$ cat config.mk
export PLATFORM = asap7
export DESIGN_NAME = mem_access_arbiter
export DESIGN_NICKNAME = d
export VERILOG_FILES = /design/src/rtl/mem_access_arbiter_pkg.sv /design/src/rtl/mem_access_arbiter_lane_align.sv /design/src/rtl/mem_access_arbiter.sv
export SDC_FILE = /design/constraint.sdc
export NUM_CORES = 1
export LEC_CHECK = 0
export BUFFER_PORTS_ARGS = -buffer_cell BUFx2_ASAP7_75t_R
export CAP_MARGIN = 20
export CORE_ASPECT_RATIO = 0.75
export CORE_MARGIN = 2
export CORE_UTILIZATION = 51
export CORNER = TC
export DETAILED_ROUTE_END_ITERATION = 7
export PLACE_DENSITY = 0.82
export SYNTH_ARGS = -nofsm -noshare
export SYNTH_HDL_FRONTEND = slang
export SYNTH_SLANG_ARGS = --single-unit
$ cat constraint.sdc
# times in ps, capacitances in fF
create_clock -name i_clk -period 409 [get_ports i_clk]
set_input_delay 122.7 -clock i_clk [delete_from_list [all_inputs] [get_ports i_clk]]
set_output_delay 122.7 -clock i_clk [all_outputs]
set_load 5 [all_outputs]
$ cat src/rtl/mem_access_arbiter_pkg.sv
// Shared types for the memory access arbiter: access/mask encodings, FSM states,
// the memory request section and the LS legality decode.
package mem_access_arbiter_pkg;

    typedef enum logic [1:0] {
        me_rd = 2'd0,
        me_wr = 2'd1,
        me_x  = 2'd2
    } ME_AccessType;

    typedef enum logic [2:0] {
        mt_x  = 3'd0,
        mt_b  = 3'd1,
        mt_h  = 3'd2,
        mt_w  = 3'd3,
        mt_bu = 3'd5,
        mt_hu = 3'd6
    } ME_MaskType;

    typedef enum logic [1:0] {
        arb_idle   = 2'd0,
        arb_check  = 2'd1,
        arb_access = 2'd2,
        arb_resp   = 2'd3
    } MemArbStateType;

    // Request half of a MemSections transaction (address travels separately).
    typedef struct packed {
        logic        valid;
        logic        we;
        logic [3:0]  be;
        logic [31:0] wdata;
    } MemReqSection;

    function automatic logic ls_illegal(input logic [1:0] req, input logic [2:0] mask,
                                        input logic [1:0] a);
        logic ill;
        ill = 1'b0;
        if (req != me_rd && req != me_wr) ill = 1'b1;
        case (mask)
            mt_b, mt_bu: ;
            mt_h, mt_hu: if (a[0]) ill = 1'b1;
            mt_w:        if (a != 2'b00) ill = 1'b1;
            default:     ill = 1'b1;
        endcase
        if (req == me_wr && (mask == mt_bu || mask == mt_hu)) ill = 1'b1;
        return ill;
    endfunction

endpackage

$ cat src/rtl/mem_access_arbiter_lane_align.sv
// Byte-lane alignment: store byte enables / lane replication and load
// shift with sign or zero extension.
module mem_lane_align
    import mem_access_arbiter_pkg::*;
(
    input  logic [2:0]  i_mask,
    input  logic [1:0]  i_addr_lo,
    input  logic [31:0] i_wdata,
    input  logic [31:0] i_rdata,
    output logic [3:0]  o_be,
    output logic [31:0] o_wdata,
    output logic [31:0] o_rdata
);
    logic [31:0] w_shifted;

    always_comb begin
        o_be    = 4'b1111;
        o_wdata = i_wdata;
        case (i_mask)
            mt_b, mt_bu: begin
                o_be    = 4'b0001 << i_addr_lo;
                o_wdata = {4{i_wdata[7:0]}};
            end
            mt_h, mt_hu: begin
                o_be    = i_addr_lo[1] ? 4'b1100 : 4'b0011;
                o_wdata = {2{i_wdata[15:0]}};
            end
            default: ;
        endcase
    end

    assign w_shifted = i_rdata >> {i_addr_lo, 3'b000};

    always_comb begin
        case (i_mask)
            mt_b:    o_rdata = {{24{w_shifted[7]}}, w_shifted[7:0]};
            mt_bu:   o_rdata = {24'd0, w_shifted[7:0]};
            mt_h:    o_rdata = {{16{w_shifted[15]}}, w_shifted[15:0]};
            mt_hu:   o_rdata = {16'd0, w_shifted[15:0]};
            default: o_rdata = w_shifted;
        endcase
    end
endmodule

$ cat src/rtl/mem_access_arbiter.sv
// Round-robin arbiter sharing one word memory between instruction fetch and
// load/store, with alignment, legality checks and a memory timeout.
module mem_access_arbiter
    import mem_access_arbiter_pkg::*;
#(
    parameter int TIMEOUT = 16,
    parameter int ADDR_W  = 32
) (
    input  logic              i_clk,
    input  logic              i_rst,
    input  logic              i_if_valid,
    input  logic [ADDR_W-1:0] i_if_addr,
    output logic              o_if_ack,
    output logic              o_if_err,
    output logic [31:0]       o_if_rdata,
    input  logic              i_ls_valid,
    input  logic [1:0]        i_ls_req,
    input  logic [2:0]        i_ls_mask,
    input  logic [ADDR_W-1:0] i_ls_addr,
    input  logic [31:0]       i_ls_wdata,
    output logic              o_ls_ack,
    output logic              o_ls_err,
    output logic [31:0]       o_ls_rdata,
    output logic              o_mem_valid,
    output logic              o_mem_we,
    output logic [ADDR_W-1:0] o_mem_addr,
    output logic [3:0]        o_mem_be,
    output logic [31:0]       o_mem_wdata,
    input  logic              i_mem_done,
    input  logic [31:0]       i_mem_rdata
);
    localparam int CNT_W = $clog2(TIMEOUT);

    MemArbStateType    r_state;
    logic              r_grant_ls_last, r_is_ls, r_we, r_err;
    logic [2:0]        r_mask;
    logic [ADDR_W-1:0] r_addr;
    logic [31:0]       r_wdata, r_rdata;
    logic [CNT_W-1:0]  r_cnt;

    logic              w_pick_ls, w_illegal, w_acc, w_resp;
    logic [3:0]        w_be;
    logic [31:0]       w_wdata, w_rdata_ext;
    MemReqSection      w_req;

    // Legality is decoded on the arbitrated request as it leaves IDLE, so the
    // memory request is already registered in the following cycle.
    assign w_pick_ls = i_ls_valid && (!i_if_valid || !r_grant_ls_last);
    assign w_illegal = w_pick_ls ? ls_illegal(i_ls_req, i_ls_mask, i_ls_addr[1:0])
                                 : (i_if_addr[1:0] != 2'b00);

    mem_lane_align u_align (
        .i_mask    (r_mask),
        .i_addr_lo (r_addr[1:0]),
        .i_wdata   (r_wdata),
        .i_rdata   (i_mem_rdata),
        .o_be      (w_be),
        .o_wdata   (w_wdata),
        .o_rdata   (w_rdata_ext)
    );

    always_ff @(posedge i_clk) begin
        if (i_rst) begin
            r_state         <= arb_idle;
            r_grant_ls_last <= 1'b0;
            r_is_ls         <= 1'b0;
            r_we            <= 1'b0;
            r_err           <= 1'b0;
            r_mask          <= '0;
            r_addr          <= '0;
            r_wdata         <= '0;
            r_rdata         <= '0;
            r_cnt           <= '0;
        end else begin
            case (r_state)
                arb_idle: if (i_if_valid || i_ls_valid) begin
                    r_is_ls         <= w_pick_ls;
                    r_grant_ls_last <= w_pick_ls;
                    r_we            <= w_pick_ls && (i_ls_req == me_wr);
                    r_mask          <= w_pick_ls ? i_ls_mask : mt_w;
                    r_addr          <= w_pick_ls ? i_ls_addr : i_if_addr;
                    r_wdata         <= i_ls_wdata;
                    r_cnt           <= '0;
                    r_rdata         <= '0;
                    r_err           <= w_illegal;
                    r_state         <= w_illegal ? arb_resp : arb_access;
                end
                arb_access: begin
                    // A completion in the last allowed cycle beats the timeout.
                    if (i_mem_done) begin
                        r_rdata <= r_we ? 32'd0 : w_rdata_ext;
                        r_state <= arb_resp;
                    end else if (r_cnt == CNT_W'(TIMEOUT - 1)) begin
                        r_err   <= 1'b1;
                        r_state <= arb_resp;
                    end else begin
                        r_cnt <= r_cnt + 1'b1;
                    end
                end
                arb_resp: r_state <= arb_idle;
                default:  r_state <= arb_idle;
            endcase
        end
    end

    assign w_acc  = (r_state == arb_access);
    assign w_resp = (r_state == arb_resp);

    assign w_req.valid = w_acc;
    assign w_req.we    = w_acc && r_we;
    assign w_req.be    = w_acc ? (r_we ? w_be : 4'b1111) : 4'b0000;
    assign w_req.wdata = (w_acc && r_we) ? w_wdata : 32'd0;

    assign o_mem_valid = w_req.valid;
    assign o_mem_we    = w_req.we;
    assign o_mem_be    = w_req.be;
    assign o_mem_wdata = w_req.wdata;
    assign o_mem_addr  = w_acc ? {r_addr[ADDR_W-1:2], 2'b00} : '0;

    assign o_if_ack   = w_resp && !r_is_ls;
    assign o_if_err   = o_if_ack && r_err;
    assign o_if_rdata = o_if_ack ? r_rdata : 32'd0;
    assign o_ls_ack   = w_resp && r_is_ls;
    assign o_ls_err   = o_ls_ack && r_err;
    assign o_ls_rdata = o_ls_ack ? r_rdata : 32'd0;
endmodule
==> results of run 1 <==
==> synth_stat cells (2+ instances only) <==
cell / count / area, um^2
INVx2: 2 / 0.117
NAND2x1: 63 / 5.51
BUFx2: 56 / 4.08
AND3x1: 15 / 1.31
AO21x1: 66 / 5.77
AO221x1: 8 / 1.17
OR4x1: 5 / 0.510
OA211x2: 92 / 10.7
BUFx6f: 4 / 0.583
AOI21x1: 13 / 1.52
AO32x1: 3 / 0.350
INVx1: 57 / 2.49
AO221x2: 10 / 1.60
OAI21x1: 3 / 0.350
BUFx3: 5 / 0.437
OAI22x1: 8 / 1.17
OA22x2: 9 / 1.31
OA21x2: 31 / 3.16
OR3x1: 9 / 0.787
DFFHQNx1: 108 / 31.5
OR2x2: 24 / 2.10
NOR2x1: 113 / 9.89
AND2x2: 74 / 6.47
==> layer usage <==
layer | wire, um | track usage (%) | vias to the layer above
M1 | - | - | 3208
M2 | 1030 | 22.3 | 4235
M3 | 1120 | 16.3 | 731
M4 | 482 | 6.32 | 178
M5 | 256 | 5.58 | 0
M6 | 0 | 0 | 0
M7 | 0 | 0 | -
==> final timing paths <==
path,startpoint,end,slack [ps],cells after the start
setup / recovery,r_state[1],o_mem_addr[20],-10,7
hold / removal,r_cnt[3],r_cnt[3],56,1
setup reg to reg,r_state[1],r_rdata[24],88,7
hold reg to reg,r_cnt[3],r_cnt[3],56,1
==> worst max-delay path, cell delays in order, from the launching register on <==
cell and delay [ps]:
DFFHQNx1 60, BUFx3 26, BUFx3 20, INVx3 9, NAND2x2 14, BUFx12 29
NOR2x2 22, BUFx4f 26
==> cells in the final DEF (no fill, tap or decap), types with 47 or more instances in the layout <==
master	synthesis	final
BUFx2	56	166
NOR2x1	113	84
INVx1	57	53
AND2x2	74	73
NAND2x1	63	59
OA211x2	92	92
DFFHQNx1	108	108
BUFx3	5	90
BUFx6f	4	47
AO21x1	66	66
==> flip-flops by register name, summed over array words and instances (netlist names) <==
signal	count
r_mask	3
r_wdata	32
r_rdata	32
r_err	1
r_we	1
r_is_ls	1
r_state	2
r_addr	32
r_cnt	4
==> layout make-up <==
type | instances | share of cell area [%]
repair buffers | 315 | 23.7
tie cells | 2 | 0.0695
clock buffers | 13 | 1.29
inverters | 60 | 2.18
multi-input cells | 555 | 45.4
clock inverters | 3 | 0.405
flip-flops and latches | 108 | 25.0
well taps | 86 | 1.99
==> what timing repair did <==
action,CTS,global route
hold endpoints to repair,0,0
cloned,4,9
resized for setup,79,192
pin swaps,10,12
setup buffers,5,6
setup endpoints to repair,42,133
==> report_power, final <==
part / switching (mW) / internal [mW] / total, mW / leakage (nW)
clock: 0.107 / 0.0781 / 0.185 / 2.44
sequential: 0.0300 / 0.358 / 0.388 / 24.2
combinational: 0.159 / 0.155 / 0.314 / 105
total: 0.296 / 0.592 / 0.888 / 132
==> cell families after synthesis <==
| kind of cell | after synthesis | synth area share, % |
|---|---|---|
| other | 1 | 0.0463 |
| buffers and inverters | 126 | 8.36 |
| xor gates and xnor gates | 1 | 0.170 |
| DFF | 108 | 33.3 |
| and+or+nand+nor | 309 | 29.1 |
| AOI/OAI and AO/OA | 245 | 29.0 |
==> per-stage QoR <==
stage                     util [%]  setup WS [ps]  power (mW)  setup TNS (ps)
final                         69.2          -9.52       0.888            -182
after global routing          69.2          -23.1       0.911           -1037
after CTS                     65.4          -8.24       0.866           -75.0
after detailed placement      62.7           32.7       0.680               0
after global placement        62.7           38.4       0.679               0
after floorplan                  -           42.8       0.628               0
==> flow_summary_export.csv, run 1 <==
group,metric,value,unit
outcome,status,"finished with violations",
outcome,violations,"setup timing",
detailed_routing,wl,2890,um
global_routing,grt_pass1_wl,4020,um
floorplanning,fp.coreArea,182,um^2
finish,final_cells,1142,
timing,fmax,2390,MHz
yosys,syn_avg_cell_area,0.120,um^2
detailed_routing,wl_per_cell,2.53,um
placed_design,dpl_cell_area,114,um^2
finish,multi_input_area,57.1,um^2
clock_network,cts_tree,"built",
global_routing,first_global_vias,7341,
finish,final_area,126,um^2
timing,skew,4.63,ps
timing,drv_slew,0,
yosys,ys_types,35,
yosys,syn_area,94.5,um^2
clock_network,cts_buffers,9,
detailed_routing,detail_route.iter0.violations,317,
power_and_ir_drop,powerDensity,7050,nW/um^2
timing,setup_viol_count_final,37,
yosys,seq_area_frac_synth,33.3,%
critical_path,worstPathArrival,296,ps
finish,drive_gt1_share,58.5,%
floorplanning,num_rows,43,
power_and_ir_drop,p_leak,132,nW
clock_network,ctsHoldBuffers,0,
clock_network,clk_latency,67,ps
timing,whs,56.2,ps
floorplanning,initial_core_util,52.0,%
critical_path,end_kind,"primary output",
critical_path,cp-start-kind,"flip-flop",
floorplanning,boundaryPins,276,
floorplanning,die-area,311,um^2
clock_network,clock-sinks,108,
clock_network,root_buffer,"BUFx4",
yosys,synthFlopType,"DFFHQNx1",
power_and_ir_drop,worst_ir_drop_vdd,3.18,mV
clock_network,htreeDepth,3,
clock_network,cts_buffer_depth,2,
placed_design,placedCellCount,1102,
placed_design,port_buffers,273,
yosys,syn_inst,790,
critical_path,critPathKind,"reg2out",
timing,tightestPinTransition,182,ps
timing,finalCriticalPeriod,419,ps
finish,nets,1189,
global_routing,grt_max_degree,105,
yosys,synth_seq_cells,108,
placed_design,gp_congestion,0.588,
detailed_routing,postRouteAntennaNets,0,
yosys,synth_warnings,1,
critical_path,worstPathRequired,286,ps
critical_path,crit_fanout,20,
worst_hold_path,worst_hold_path_type,"reg2reg",
detailed_routing,route.detailed.drc,0,
finish,nFillCells,959,
finish,antenna_cells,0,
finish,regArea,31.5,um^2
detailed_routing,dr.pass1.iters,4,
timing,setup_ws,-9.52,ps
timing,timing.slew.headroom,43.3,%
job,max_cap_violations,0,
placed_design,dpl.hpwl,2100,um
floorplanning,die_h,15.8,um
timing,rsz0062_at_grt,"true",
yosys,ys_async_sr_fraction,0,%
clock_network,clkTransAtPathRegs,32,ps
floorplanning,die_w,19.7,um
detailed_routing,vias,8352,
global_routing,grt.overflow.total,0,
timing,finalHoldViolations,0,
global_routing,grt_usage,10.1,%
timing,fin_crit_sh,102,%
detailed_routing,routed_via_density,7.31,
finish,syn2layout_area_growth,33.1,%
No activity file was read; power rests on OpenSTA's default activity.
==> run 2, diff against run 1 <==
--- a/config.mk
+++ b/config.mk
@@ -7,12 +7,14 @@
 export LEC_CHECK = 0
 export BUFFER_PORTS_ARGS = -buffer_cell BUFx2_ASAP7_75t_R
 export CAP_MARGIN = 20
+export CELL_PAD_IN_SITES_DETAIL_PLACEMENT = 0
+export CELL_PAD_IN_SITES_GLOBAL_PLACEMENT = 1
 export CORE_ASPECT_RATIO = 0.75
 export CORE_MARGIN = 2
-export CORE_UTILIZATION = 51
+export CORE_UTILIZATION = 38
 export CORNER = TC
 export DETAILED_ROUTE_END_ITERATION = 7
-export PLACE_DENSITY = 0.82
+export PLACE_DENSITY_LB_ADDON = 0.1
 export SYNTH_ARGS = -nofsm -noshare
 export SYNTH_HDL_FRONTEND = slang
 export SYNTH_SLANG_ARGS = --single-unit
==> flow_summary_export.csv, run 2 (same netlist as run 1, synthesis figures left out) <==
group,metric,value,unit
clock_network,cts_buffers,9,
timing,skew,4.85,ps
finish,nFillCells,1409,
placed_design,dpl.hpwl,2370,um
detailed_routing,dr.pass1.iters,4,
finish,antenna_cells,0,
placed_design,dpl_cell_area,114,um^2
timing,fin_crit_sh,102,%
clock_network,root_buffer,"BUFx4",
placed_design,gp_congestion,0.571,
floorplanning,num_rows,49,
timing,tightestPinTransition,178,ps
global_routing,grt_pass1_wl,4340,um
worst_hold_path,min_from,"r_cnt[3]",
finish,layout_common_cells,"181 x BUFx2, 107 x DFFHQNx1, 92 x OA211x2, 86 x BUFx3, 82 x NOR2x1",
floorplanning,initial_core_util,39.4,%
global_routing,grt_usage,8.98,%
global_routing,grt_max_degree,85,
timing,fmax,2390,MHz
timing,drv_slew,0,
finish,multi_input_area,57.2,um^2
clock_network,clk_latency,68,ps
finish,final_common_cell,"BUFx2",
critical_path,r2r-end,"r_err",
worst_hold_path,hold_end,"r_cnt[3]",
finish,drive_gt1_share,59.3,%
detailed_routing,wl,3110,um
clock_network,clkTransAtPathRegs,33,ps
timing,setup_viol_count_final,67,
timing,setup_ws,-9.45,ps
critical_path,worstPathArrival,296,ps
floorplanning,die_w,22.2,um
detailed_routing,routed_via_density,7.08,
critical_path,crit_fanout,9,
critical_path,cp-start-kind,"flip-flop",
critical_path,timing.rr.start,"r_state[0]",
timing,finalCriticalPeriod,418,ps
timing,rsz0062_at_grt,"true",
finish,regArea,31.5,um^2
global_routing,first_global_vias,7313,
critical_path,end_kind,"primary output",
timing,finalHoldViolations,0,
detailed_routing,route.detailed.drc,0,
placed_design,placedCellCount,1118,
timing,whs,56.4,ps
critical_path,r2r_slack,7,ps
clock_network,cts_buffer_depth,2,
finish,final_area,127,um^2
clock_network,clock-sinks,108,
finish,largest_registers,"r_addr (32), r_rdata (32), r_wdata (32)",
job,max_cap_violations,0,
critical_path,critPathKind,"reg2out",
outcome,status,"finished with violations",
finish,final_cells,1169,
floorplanning,die-area,392,um^2
critical_path,r2r_cells,18,
power_and_ir_drop,p_leak,132,nW
worst_hold_path,whs_path_depth,1,
outcome,violations,"setup timing",
finish,syn2layout_area_growth,34.8,%
clock_network,cts_tree,"built",
power_and_ir_drop,powerDensity,7150,nW/um^2
detailed_routing,vias,8279,
floorplanning,boundaryPins,276,
placed_design,port_buffers,273,
critical_path,worstPathRequired,286,ps
finish,nets,1204,
detailed_routing,detail_route.iter0.violations,244,
floorplanning,fp.coreArea,240,um^2
timing,timing.slew.headroom,44.4,%
worst_hold_path,worst_hold_path_type,"reg2reg",
clock_network,ctsHoldBuffers,0,
global_routing,grt.overflow.total,0,
detailed_routing,wl_per_cell,2.66,um
clock_network,htreeDepth,3,
floorplanning,die_h,17.7,um
power_and_ir_drop,worst_ir_drop_vdd,2.27,mV
detailed_routing,postRouteAntennaNets,0,
-- run 2: cell type report --
class / count / share of cell area (%)
Tap cell: 98 / 2.24
Clock buffer: 14 / 1.53
Multi-Input combinational cell: 555 / 44.9
Timing Repair Buffer: 330 / 24.1
Inverter: 60 / 2.14
Clock inverter: 2 / 0.332
Sequential cell: 108 / 24.7
Tie cell: 2 / 0.0686
-- run 2: what timing repair did --
item	4_1_cts	5_1_grt
setup endpoints to repair	90	135
gates cloned	1	8
gates resized for setup	111	137
pin swaps	5	8
setup buffers	20	8
-- run 2: metrics by stage --
step | power [mW] | util, % | setup TNS (ps) | setup slack (ps)
floorplan | 0.628 | - | 0 | 42.8
global placement | 0.685 | 47.7 | 0 | 36.5
detailed placement | 0.684 | 47.7 | 0 | 31.7
CTS | 0.893 | 50.3 | -640 | -11.0
global route | 0.939 | 53.1 | -1292 | -19.9
finish | 0.911 | 53.1 | -313 | -9.45
-- run 2: worst max-delay path by stage --
stage,depth (start not counted),to,from
floorplan,6,o_mem_wdata[23],r_state[0]
global placement,7,o_mem_wdata[24],r_mask[0]
detailed placement,7,o_mem_wdata[27],r_mask[0]
CTS,5,o_mem_addr[2],r_state[1]
global route,7,o_mem_wdata[24],r_mask[0]
finish,5,o_ls_rdata[24],r_state[0]
-- run 2: where the power goes --
group          internal [mW]  switching, mW
Combinational          0.159          0.159
Clock                 0.0948          0.109
Sequential             0.358         0.0310
Total                  0.612          0.299
-- run 2: layer usage --
layer  global-route usage [%]  wire (um)  share of wire (%)
M2                       20.5       1210                 39
M3                       13.7       1160                 37
M4                       6.01        473                 15
M5                       4.67        273                8.8
M6                          0          0                  0
M7                          0          0                  0
-- run 2: critical path: stages (launching register included) --
cell and delay [ps]:
DFFHQNx1 70, BUFx3 28, OR3x2 42, BUFx12 33, NOR2x1 16, BUFx3 26
==> run 3, diff against run 2 <==
--- a/config.mk
+++ b/config.mk
@@ -11,10 +11,11 @@
 export CELL_PAD_IN_SITES_GLOBAL_PLACEMENT = 1
 export CORE_ASPECT_RATIO = 0.75
 export CORE_MARGIN = 2
-export CORE_UTILIZATION = 38
+export CORE_UTILIZATION = 35
 export CORNER = TC
 export DETAILED_ROUTE_END_ITERATION = 7
 export PLACE_DENSITY_LB_ADDON = 0.1
+export SKIP_LAST_GASP = 1
 export SYNTH_ARGS = -nofsm -noshare
 export SYNTH_HDL_FRONTEND = slang
 export SYNTH_SLANG_ARGS = --single-unit
==> flow_summary_export.csv, run 3 (same netlist as run 1, synthesis figures left out) <==
group,metric,value,unit
outcome,status,"finished with violations",
outcome,violations,"setup timing",
power_and_ir_drop,power_frac_seq,44.0,%
clock_network,htreeDepth,3,
power_and_ir_drop,intPower,589,uW
global_routing,use_m3,13.6,%
clock_network,cts_tree,"built",
timing,skew,4.53,ps
power_and_ir_drop,share_comb_of_total_power,34.8,%
critical_path,critPathTopFamily,"flip-flops",
finish,antenna_cells,0,
clock_network,clock-sinks,108,
critical_path,cp.depth,6,
critical_path,end_kind,"primary output",
timing,tightestPinTransition,134,ps
finish,final_common_cell,"BUFx2",
placed_design,dpl.hpwl,2310,um
critical_path,r2r_slack,97,ps
detailed_routing,wl,3130,um
floorplanning,die_h,18.2,um
clock_network,clkTransAtPathRegs,31,ps
critical_path,r2r-end,"r_rdata[24]",
clock_network,root_buffer,"BUFx4",
finish,final_cells,1160,
global_routing,globalRoutem4Util,5.45,%
clock_network,ctsHoldBuffers,0,
finish,final_area,126,um^2
detailed_routing,dr.pass1.iters,4,
placed_design,port_buffers,273,
clock_network,cts_buffers,9,
timing,fin_crit_sh,102,%
timing,setup_viol_count_final,70,
critical_path,worstPathArrival,295,ps
global_routing,grt_pass1_wl,4360,um
timing,finalCriticalPeriod,417,ps
global_routing,first_global_vias,7450,
global_routing,grt_usage,8.31,%
finish,syn2layout_area_growth,33.5,%
critical_path,critPathKind,"reg2out",
floorplanning,fp.coreArea,265,um^2
critical_path,timing.rr.start,"r_mask[1]",
finish,drive_gt1_share,59.1,%
timing,drv_slew,0,
global_routing,grt.overflow.total,0,
finish,largest_registers,"r_addr (32), r_rdata (32), r_wdata (32)",
detailed_routing,wl_per_cell,2.70,um
floorplanning,die-area,419,um^2
critical_path,endpoint,"o_mem_wdata[25]",
detailed_routing,vias,8188,
critical_path,cp-start-kind,"flip-flop",
critical_path,crit_chain,"NAND2x2 > BUFx12f > OA22x2 > OA21x2 > NOR2x1 > BUFx3",
power_and_ir_drop,worst_ir_drop_vdd,2.59,mV
detailed_routing,postRouteAntennaNets,0,
floorplanning,boundaryPins,276,
power_and_ir_drop,p_clk_share,21.2,%
critical_path,critPathSlowestCell,"DFFHQNx1",
critical_path,critPathMaxStageDelay,72,ps
power_and_ir_drop,powerDensity,6980,nW/um^2
timing,finalHoldViolations,0,
timing,fmax,2400,MHz
global_routing,grt_max_degree,69,
detailed_routing,routed_via_density,7.06,
worst_hold_path,worst_hold_path_type,"reg2reg",
power_and_ir_drop,total_power,881,uW
critical_path,critPathBufInv,2,
placed_design,dpl_cell_area,115,um^2
placed_design,placedCellCount,1123,
detailed_routing,detail_route.iter0.violations,232,
timing,rsz0062_at_grt,"true",
global_routing,grt_busiest_layer,"M2",
finish,nets,1190,
floorplanning,die_w,23.0,um
job,max_cap_violations,0,
power_and_ir_drop,switching_share,33.1,%
timing,whs,56.8,ps
critical_path,worstPathRequired,286,ps
critical_path,crit_path_start,"r_mask[1]",
floorplanning,num_rows,52,
power_and_ir_drop,power_switching,292,uW
global_routing,grt_util_m2,18.2,%
detailed_routing,route.detailed.drc,0,
critical_path,r2r_cells,8,
clock_network,clk_latency,68,ps
clock_network,cts_buffer_depth,2,
critical_path,crit_fanout,16,
placed_design,gp_congestion,0.549,
floorplanning,initial_core_util,35.6,%
power_and_ir_drop,p_leak,131,nW
finish,layout_common_cells,"193 x BUFx2, 106 x DFFHQNx1, 92 x OA211x2, 80 x NOR2x1",
timing,timing.slew.headroom,58.2,%
timing,setup_ws,-8.35,ps
==> run 3: what timing repair did <==
item                                    in CTS  in global routing
pin swaps                                    8                 30
endpoints found under the setup margin      73                119
setup buffers                                5                  5
gates cloned                                 3                  9
endpoints found under the hold margin        0                  0
gates resized for setup                     64                204
==> run 3: cell type report <==
cell class	count	area, um^2
Clock inverter	2	0.175
Fill cell	1465	139
Tie cell	2	0.0875
Clock buffer	13	1.71
Multi-Input combinational cell	555	57.7
Sequential cell	108	31.5
Tap cell	104	3.03
Inverter	60	2.78
Timing Repair Buffer	316	29.3
==> run 3: worst min path at each step <==
stage / from / end / slack, ps / cells past startpoint
final: r_cnt[3] / r_cnt[3] / 57 / 1
after global routing: r_cnt[3] / r_cnt[3] / 60 / 1
after CTS: r_cnt[3] / r_cnt[3] / 57 / 1
after detailed placement: r_cnt[3] / r_cnt[3] / 58 / 1
after global placement: r_cnt[3] / r_cnt[3] / 58 / 1
after floorplan: r_cnt[3] / r_cnt[3] / 54 / 1
==> run 3: worst reg2reg max path, stage delays in order (launching register included) <==
cell and delay, ps:
DFFHQNx1 73, INVx2 18, NAND2x2 25, BUFx6f 29, BUFx3 19, BUFx3 17
AND5x2 53, AND2x4 35, AO221x2 31
==> run 3: layer usage <==
layer / routed length [um] / vias to the layer above
M1: - / 3209
M2: 1210 / 4233
M3: 1240 / 568
M7: 0 / -
M5: 257 / 0
M6: 0 / 0
M4: 424 / 178
==> run 3: power by group through the flow <==
stage / Combinational [mW] / Clock, mW / Sequential, mW
after floorplan: 0.232 / 0 / 0.396
after global placement: 0.285 / 0 / 0.400
after detailed placement: 0.284 / 0 / 0.400
after CTS: 0.297 / 0.191 / 0.386
after global routing: 0.322 / 0.200 / 0.390
final: 0.307 / 0.187 / 0.388
==> run 3: through the flow <==
stage                     worst slack, ps  setup TNS, ps  utilization [%]
after floorplan                      42.8              0                -
after global placement               51.7              0             43.2
after detailed placement             47.7              0             43.2
after CTS                           -8.19           -241             44.7
after global routing                -20.4          -1598             47.6
final                               -8.35           -284             47.6
